## config.mk

```make
export PLATFORM = ihp-sg13g2
export DESIGN_NAME = ic74x163_counter_n
export DESIGN_NICKNAME = d
export VERILOG_FILES = /design/src/rtl/ic74x163_counter_n.sv
export SDC_FILE = /design/constraint.sdc
export NUM_CORES = 1
export LEC_CHECK = 0
export BUFFER_PORTS_ARGS = -buffer_cell sg13g2_buf_2
export CAP_MARGIN = 40
export CORE_AREA = 24 24 87 90
export CTS_CLUSTER_DIAMETER = 40
export DETAILED_ROUTE_END_ITERATION = 6
export DIE_AREA = 0 0 111 114
export SYNTH_ARGS = -nofsm -noshare
export SYNTH_HDL_FRONTEND = slang
export SYNTH_SLANG_ARGS = --single-unit
```

## constraint.sdc

```tcl
create_clock -name clk -period 0.93 [get_ports clk]
set_input_delay 0.186 -clock clk [delete_from_list [all_inputs] [get_ports clk]]
set_output_delay 0.186 -clock clk [all_outputs]
set_load 0.1 [all_outputs]
```

## src/rtl/ic74x163_counter_n.sv

```systemverilog
// ----------------------------------------------------------------------------
// ic74x163_counter_n
//
// A 74163-class synchronous presettable binary counter with configurable
// width, modulus and count direction. It can be cascaded through the
// ripple-carry output, as on the real part.
//
// Parameters
//   WIDTH : counter width in bits (1..16)
//   MAX   : terminal count, 1 <= MAX <= 2^WIDTH-1; the modulus is MAX+1
//
// Ports
//   clk   in   1      rising-edge clock
//   rst   in   1      synchronous clear, active-high (highest priority)
//   load  in   1      synchronous parallel load, active-high
//   enp   in   1      count enable P (does not gate rco)
//   ent   in   1      count enable T (also gates rco)
//   up_dn in   1      1 = count up, 0 = count down
//   d     in   WIDTH  parallel load data
//   q     out  WIDTH  counter state
//   rco   out  1      ripple carry/borrow, combinational from q, ent, up_dn
// ----------------------------------------------------------------------------
module ic74x163_counter_n #(
    parameter int          WIDTH = 4,
    parameter int unsigned MAX   = (1 << WIDTH) - 1
) (
    input  logic             clk,
    input  logic             rst,
    input  logic             load,
    input  logic             enp,
    input  logic             ent,
    input  logic             up_dn,
    input  logic [WIDTH-1:0] d,
    output logic [WIDTH-1:0] q,
    output logic             rco
);

    localparam logic [WIDTH-1:0] MAX_V  = WIDTH'(MAX);
    localparam logic [WIDTH-1:0] ZERO_V = '0;
    localparam logic [WIDTH-1:0] ONE_V  = WIDTH'(1);

    logic [WIDTH-1:0] cnt_q;
    logic [WIDTH-1:0] cnt_d;

    logic             at_top;
    logic             at_zero;
    logic             count_en;
    logic [WIDTH-1:0] up_next;
    logic [WIDTH-1:0] dn_next;
    logic [WIDTH-1:0] step_next;

    // ">=" rather than "==" so an out-of-range loaded value (d > MAX)
    // is treated as terminal: it raises rco and wraps to zero on the
    // next up-count.
    assign at_top  = (cnt_q >= MAX_V);
    assign at_zero = (cnt_q == ZERO_V);

    assign count_en = enp & ent;

    assign up_next   = at_top  ? ZERO_V : (cnt_q + ONE_V);
    assign dn_next   = at_zero ? MAX_V  : (cnt_q - ONE_V);
    assign step_next = up_dn ? up_next : dn_next;

    // The conditional operators propagate an unknown select to unknown
    // result bits in 4-state simulation. An X/Z on load, the enables or
    // the direction therefore drives q to X instead of being masked.
    assign cnt_d = load     ? d
                 : count_en ? step_next
                 :            cnt_q;

    always_ff @(posedge clk) begin
        if (rst) begin
            cnt_q <= ZERO_V;
        end else begin
            cnt_q <= cnt_d;
        end
    end

    assign q = cnt_q;

    // Gated by ent only, so a cascade of stages can all share enp.
    assign rco = ent & (up_dn ? at_top : at_zero);

endmodule

```

### Word level (Yosys, flattened, before mapping)

Cells that the tools add are included.
Widths: inputs -> output; s select.

* bits in registers: 4
* output and inout port bits: 5
* word-level logic and storage cells: 14

* add/subtract/negate cells: 2
* $lt $le $gt $ge: 1
* multiplexer cells: 6
* bitwise operators: 2
* reductions and logical operators: 2

Operators with widths (count)
* $mux 4: 5
* $add 4x1->4 const B: 1
* $ge 4x4->1 const B: 1
* $logic_not 4->1: 1
* $sub 4x1->4 const B: 1
* $and 1x1->1: 2
* $reduce_bool 2->1: 1
* $mux 1: 1

### Longest topological paths before layout

Gate-level depths: netlist of run 1.

* depth in word-level cells: 5
* depth in mapped cells: 4
* mapped depth without buffers: 4

### Worst setup path after synthesis of run 1

OpenSTA, ideal clock, no wires.

* path type: register to output
* start: register cnt_q[0] (netlist: q[0])
* end: output port rco
* arrival time: 1.288 ns
* data required time: 0.744 ns
* slack: -0.544 ns
* stages on the path, launching flop included: 5
* buffers on the path: 0
* cell sequence: dfrbpq_1 and4_2 nand2_1 o21ai_1 and2_1

* word-level cells in the longest chain between the ends: 3
* elaborated cells on any way between the ends: 4

Ends and longest elaborated chain
* from (decl): line 42 `logic [WIDTH-1:0] cnt_q;`
* from (signal assigned): line 75 `cnt_q <= cnt_d;`
* $ge 4x4->1 / $logic_not 4->1 (equally long branches): line 55, 56
* $mux 1 *: line 82 `assign rco = ent & (up_dn ? at_top : at_zero);`
* $and 1x1->1 *: line 82
* to (decl): line 35 `output logic rco`

Every way passes the cells marked *; elsewhere a longest branch is shown, timed or not.

### Worst setup path after layout of run 1

Same ends and word-level chain as after synthesis.

==> results of run 1 <==
## metal layers
metal	wire length [um]	global-route usage, %	vias to the layer above
Metal1	-	-	185
Metal3	900	4.04	6
Metal5	0	0	-
Metal4	13	0	0
Metal2	536	3.43	139
## where the power goes
group	internal, mW	switching (mW)
Clock	0.0750	0.0454
Sequential	0.249	0.00658
Combinational	0.0581	0.0902
## cell type report
class	instances	area [sq um]
Multi-Input combinational cell	30	316
Sequential cell	4	201
Tie cell	4	29.0
Fill cell	289	2960
Timing Repair Buffer	21	249
Clock buffer	4	34.5
Inverter	2	10.9
## synth_stat cells
| master | n | share of area (%) |
|---|---|---|
| sg13g2_a21oi_1 | 5 | 8.7 |
| sg13g2_nand2_1 | 5 | 6.9 |
| sg13g2_o21ai_1 | 5 | 8.7 |
| sg13g2_dfrbpq_1 | 4 | 37 |
| sg13g2_inv_1 | 2 | 2.1 |
| sg13g2_nor2b_1 | 2 | 3.5 |
| sg13g2_xnor2_1 | 2 | 5.5 |
| sg13g2_a21o_1 | 1 | 2.4 |
| sg13g2_a21oi_2 | 1 | 2.8 |
| sg13g2_a22oi_1 | 1 | 2.1 |
| sg13g2_and2_1 | 1 | 1.7 |
| sg13g2_and4_2 | 1 | 3.1 |
| sg13g2_nand2_2 | 1 | 2.1 |
| sg13g2_nand4_1 | 1 | 2.1 |
| sg13g2_nor3_1 | 1 | 1.7 |
| sg13g2_or3_1 | 1 | 2.4 |
| sg13g2_or4_1 | 1 | 2.8 |
| sg13g2_tiehi | 1 | 1.4 |
| sg13g2_xor2_1 | 1 | 2.8 |
## per-stage QoR
stage	hold slack [ns]	utilization (%)	std cells	instance area [sq um]	total power [mW]
floorplan	0.239	-	40	557	0.342
global placement	0.329	20.1	60	766	0.394
detailed placement	0.333	20.1	60	766	0.395
CTS	0.186	21.0	64	800	0.518
global route	0.178	22.1	65	840	0.557
finish	0.187	22.1	65	840	0.524
## critical path: stages, from the launching register on
cell and delay [ns]:
sg13g2_dfrbpq_2 0.19, sg13g2_or4_1 0.22, sg13g2_o21ai_1 0.10, sg13g2_and2_2 0.14, sg13g2_buf_16 0.09
## logic make-up after synthesis
kind of cell    Yosys count  share of synthesized area (%)
compound gates           13                           24.6
xor+xnor                  3                           8.31
buf+inv                   2                           2.08
flops                     4                           37.4
other cells               1                           1.38
simple gates             14                           26.3
## timing repair
item | 4_1_cts | 5_1_grt
gates resized for setup | 0 | 5
pin swaps | 0 | 3
setup buffers | 0 | 1
endpoints found under the hold margin | 0 | 0
setup endpoints to repair | 1 | 3
## worst max-delay path by stage
| stage | startpoint | slack (ns) | to |
|---|---|---|---|
| floorplan | q[0]$_SDFFE_PP0P_ | -0.22 | rco |
| global placement | up_dn | -0.03 | rco |
| global route | q[0]$_SDFFE_PP0P_ | -0.18 | rco |
| CTS | q[2]$_SDFFE_PP0P_ | -0.13 | rco |
| finish | q[0]$_SDFFE_PP0P_ | -0.13 | rco |
| detailed placement | up_dn | -0.03 | rco |
==> reports/results.txt, run 1 <==
The flow ran to the end, but the final reports show violations. The checks that failed: negative setup slack. The die is 111 um wide. The final HPWL from detailed placement is 1.22 mm, and the floorplan die height is 114 um. TritonCTS built the clock tree.

The length in cells of the worst reg-to-reg path is 6, and the portion of the clock cycle consumed by the worst path in the final layout is 114%. Clock tree synthesis inserted a total of 3 buffers. The run gives 1.81 mV as the maximum resistive drop on vdd. The slew at the pin closest to its max-slew limit came out at 0.218 ns. Setup repair after global routing could not meet its margin everywhere.

The hold path depth came out at 2. STA puts the critical path data arrival time at 0.87 ns. The path with the worst hold slack has its endpoint at q[1]$_SDFFE_PP0P_.

During placement, the flow inserted port buffers numbering 14. The library cells used most frequently in the layout, excluding fill and tap cells, are 14 x sg13g2_buf_2, 6 x sg13g2_buf_1, 5 x sg13g2_o21ai_1, 5 x sg13g2_a21oi_1. The average wire per cell in the routed design came out at 22.3 um. In this run the worst hold path is classified as input port to flip-flop. The run gives 0.74 ns as the data required time of the critical path.

The category of the critical setup timing path is flip-flop to output port. The first detailed-routing pass ran for 4 iterations. The total number of H-tree levels was 1. The floorplan has 16 rows. The number of global-route vias before repair was 355.

The clock root buffer is sg13g2_buf_2. For the post-detailed-routing wire length, the log shows 1.45 mm. The tools report the residual DRC count as 0.

Across the run, the number of max-cap violations was 0. The run gives 12700 sq um as the die area. The number of top-level pins came out at 15. The total of endpoints with negative setup slack in the final report was 1; the fraction of layout cells with a size suffix above 1 was 41.5%.

For this block, the initial DRC count from the detailed router was 9. The endpoint identified for the worst register-to-register timing path is q[1]$_SDFFE_PP0P_. The worst register-to-register path begins at q[0]$_SDFFE_PP0P_. The logs give 0 for the max-fanout violation count and 13.8% for the starting density of the core.

The clock latency on the worst-skew pair is 0.14 ns. Register clock-pin slew on the reported worst setup and hold paths: 0.03 ns. The element type at the critical path start is a flip-flop. The first global-routing pass estimated 2.25 mm of wire. The shortest period the worst path allows works out to 1.06 ns. The upper clock frequency limit came out at 946 MHz. The largest net degree at the start of global routing was 8. Routability-driven placement finished with a final weighted congestion of 0.516. The global-route congestion overflow total came out at 0.

The total negative setup slack is -0.127 ns, and the number of buffers on the longest clock path is 2. The static leakage power is 187 nW. The number of diodes is 0.

The number of antenna violations at the first check in global routing came out at 0. The highest fanout seen on the critical path is 3. The all-layer global routing usage was 1.90%. The library cell used most frequently in the layout, excluding fill and tap cells, is sg13g2_buf_2.

In this run the most critical hold path is launched from rst. In this run the tightest slew margin relative to its limit is 91.3%. The run gives 4 as the number of sinks on the clock net.

The cell area power density was 624 nW/um^2; the count of unique library cells instantiated by Yosys was 19. For the final database, setup skew stands at 0.00350 ns. Minimum setup slack among reg-to-reg paths: 0.01 ns.

STA classifies the critical path endpoint as an output port. The final hold violation count is 0, and the number of antenna-violating nets in the routed design is 0. Mapped cell area: 524 sq um. The number of hold buffers added after CTS was 0; the mean post-synth cell area was 14.2 sq um. The Yosys warning count came out at 1.

Sequential elements use 37.4% of the synthesized area. The post-layout worst setup margin is -0.127 ns, and the number of storage elements in the synthesis netlist is 4. The core region is 3800 sq um. The register with the most flip-flops in the layout has 4 of them.

The tap cell instance count is 0, and the post-synthesis to final-layout area growth is 60.2%. At the placement stage, the worst setup path has a slack of -0.0325 ns. The per-cell via count in the routed design is 5.08. The post-synthesis cell count was 37; the number of vias after detailed routing was 330. The count of pins over their slew limit was 0; the final net count was 76.
No activity file was read; power rests on OpenSTA's default activity.
==> inputs of run 2 (changes only) <==
- clock period: 0.93 -> 1.15 ns (I/O delays scaled with it)
==> run 2 against run 1 <==
  * The run now ends clean
  * Final cell count did not move
  * Via count up 2.7%
  * Clock skew is essentially flat
  * Routed wire length is 2.1% lower
  * Clock power fell by 19%
  * Setup slack improved by 0.17 ns
  * Flip-flop and latch count stayed put
  * Clock-buffer cell count is the same
  * Largest power group unchanged
==> reports/results.txt, run 2 (synthesized netlist as in run 1, its figures left out) <==
The number of cells upsized or downsized after cts is 0 (unchanged), and the Metal3 routed wirelength is 883 um (-1.9%). The number of antenna violations at the first check in global routing was 0 (unchanged); the endpoint arrival time on the critical path was 0.88 ns (about the same). The library cells used most frequently in the layout, excluding fill and tap cells, are 16 x sg13g2_buf_2, 8 x sg13g2_buf_1, 5 x sg13g2_o21ai_1, 5 x sg13g2_a21oi_1.

The count of placed standard cells including taps is 54 (-10%). The cell area power density was 518 nW/um^2 (-17%); the wire length on Metal2 was 535 um (-0.19%). Max-slew headroom at the worst pin: 91.2% (-0.10 points). The library cell used most frequently in the layout, excluding fill and tap cells, is sg13g2_buf_2.

The flip-flop count of the largest register, all copies and words added is 4 (unchanged). The total number of H-tree levels came out at 1 (unchanged). Clock root buffer: sg13g2_buf_2. Number of antenna-violating nets in the routed design: 0 (unchanged).

Compared with the post-synthesis result, the final layout area differs by 53.6%. Endpoint type of the worst setup path: an output port. The average wire per cell in the routed design works out to 21.8 um (-2.1%).

TritonCTS built the clock tree. Number of global-route vias before repair: 360 (+1.4%). The area of the core region was 3800 sq um (unchanged); the number of diodes was 0 (unchanged).

The tools report the number of buffers on the longest clock path as 2 (unchanged). The post-detailed-routing wire length is 1.42 mm (-2.1%), and the shortest period the worst path allows is 1.11 ns. The count of standard-cell rows is 16 (unchanged), and the total of endpoints with negative setup slack in the final report is 0 (-1). The last weighted congestion value of the routability-driven placer was 0.511 (-0.99%). The final worst clock skew was 0.00301 ns (-0.000495 ns). The port buffer count was 14 (unchanged).

The data required time of the critical path is 0.92 ns (+0.18 ns). For the final net count, the log shows 76 (unchanged). The worst setup path is launched from a flip-flop. The tools report the largest net degree at the start of global routing as 9 (+1).

The footprint of the flip-flops and latches is 201 sq um (unchanged), and the number of vias after detailed routing is 339 (+2.7%). The multi-input gate area in the final layout is 316 sq um (unchanged), and the proportion of total power due to net switching is 27.4% (+0.32 points). The slew at the pin closest to its max-slew limit is 0.221 ns (+0.00256 ns).

The fraction of layout cells with a size suffix above 1 came out at 38.5% (-3.1 points). The worst hold slack was 0.231 ns (+0.0435 ns). The final hold violation count is 0 (unchanged).

The logs give 0.14 ns (about the same) for the clock latency on the worst-skew pair and 0 (unchanged) for the tap cell instance count. The number of iterations in the first detailed-routing pass is 2 (-2), and the wire length of the first global-routing pass is 2.20 mm (-2.5%). For the share of power burned in the clock network, the log shows 23.2% (+0.2 points).

Max-fanout violation count: 0 (unchanged). Proportion of power drawn by flip-flops and latches: 50.0% (+1.3 points). The fraction of the core area covered by cells at the end of the flow is 21.2% (-0.91 points), and the upper clock frequency limit is 900 MHz. Switching power: 0.114 mW (-20%). The starting density of the core is 13.8% (unchanged), and the number of hold buffers added after CTS is 0 (unchanged).

Setup repair after global routing could not meet its margin everywhere. The run gives 0 (unchanged) as the global-route congestion overflow total. The logs give 0.0388 ns (+0.166 ns) for the post-layout worst setup margin and 3 (unchanged) for the number of buffers created by CTS.

For this design, the slowest cell found on the critical path is sg13g2_or4_1. The critical path's largest stage delay is 0.22 ns (about the same), and the die width is 111 um (unchanged). The final HPWL from detailed placement came out at 1.09 mm (-11%). The per-cell via count in the routed design is 5.22 (+2.7%). The post-placement worst setup slack was 0.0485 ns (+0.0810 ns).

Wire length on Metal4: 0 um (-100%). Type of the worst min-delay path: input port to flip-flop. The static leakage power came out at 189 nW (+1.3%). The logs give 4 (unchanged) for the number of sinks on the clock net and 290 (+0.35%) for the number of fill cells in the layout. Floorplan die height: 114 um (unchanged).

The highest fanout seen on the critical path works out to 4 (+1). The flow ran to the end, and the final reports show no timing, DRC or antenna violations. The highest metal layer carrying signal wires in the routed design is Metal3.

The count of pins over their slew limit is 0 (unchanged). The buffering stage count on the worst path with inverters included is 1 (unchanged), and the number of top-level pins is 15 (unchanged). The run gives 26.9% (-1.4 points) as the fraction of power consumed by combinational cells. Traced cell by cell, the critical path runs through or4_1 > o21ai_1 > and2_2 > buf_16. The register clock-pin slew on the reported worst setup and hold paths came out at 0.03 ns (about the same). For the maximum resistive drop on vdd, the log shows 3.10 mV (+72%).

Non-filler instance count after layout: 65 (unchanged). For the internal portion of total power, the log shows 0.302 mW (-21%). The die area came out at 12700 sq um (unchanged). Category of the critical setup timing path: flip-flop to output port. The run gives 0 (unchanged) as the residual DRC count. The gate family responsible for the most delay along the worst path was simple AND/OR/NAND/NOR gates. All-layer global routing usage: 1.73% (-0.16 points).

The iteration-0 DRC count of the detailed router is 14 (+5). Of the available clock period, the critical path in the final layout requires 96.6%. The number of max-cap violations is 0 (unchanged).
run 2: power groups by stage:
stage / logic, mW / clock network (mW) / registers [mW]
final: 0.112 / 0.0967 / 0.208
after global routing: 0.121 / 0.111 / 0.209
after CTS: 0.110 / 0.101 / 0.208
after detailed placement: 0.101 / 0 / 0.213
after global placement: 0.101 / 0 / 0.212
after floorplan: 0.0344 / 0 / 0.242
run 2: metal layers:
metal | vias to the layer above | global-route usage (%)
Metal1 | 185 | -
Metal2 | 154 | 3.05
Metal3 | 0 | 3.75
Metal4 | 0 | 0
Metal5 | - | 0
run 2: timing repair:
action / CTS / global route
setup buffers: 5 / 2
pin swaps: 3 / 4
endpoints found under the setup margin: 1 / 1
run 2: per-stage QoR:
| step | TNS, ns | power (mW) | area [sq um] |
|---|---|---|---|
| 6_report | 0 | 0.417 | 806 |
| 5_1_grt | -0.0309 | 0.441 | 806 |
| 4_1_cts | 0 | 0.419 | 791 |
| 3_5_place_dp | 0 | 0.314 | 720 |
| 3_3_place_gp | 0 | 0.313 | 720 |
| 2_1_floorplan | -0.0441 | 0.277 | 557 |
run 2: worst paths after layout:
check | depth (start not counted) | to | slack, ns | startpoint
min | 2 | q[2]$_SDFFE_PP0P_ | 0.23 | rst
min reg2reg | 2 | q[3]$_SDFFE_PP0P_ | 0.40 | q[3]$_SDFFE_PP0P_
max | 4 | rco | 0.04 | q[0]$_SDFFE_PP0P_
max reg2reg | 6 | q[1]$_SDFFE_PP0P_ | 0.17 | q[0]$_SDFFE_PP0P_
run 2: cell type report:
type,instances,area share [%]
clock buffer,4,4.28
inverter,2,1.35
multi-input combinational,30,39.2
sequential,4,25.0
tie,4,3.60
timing repair buffer,21,26.6
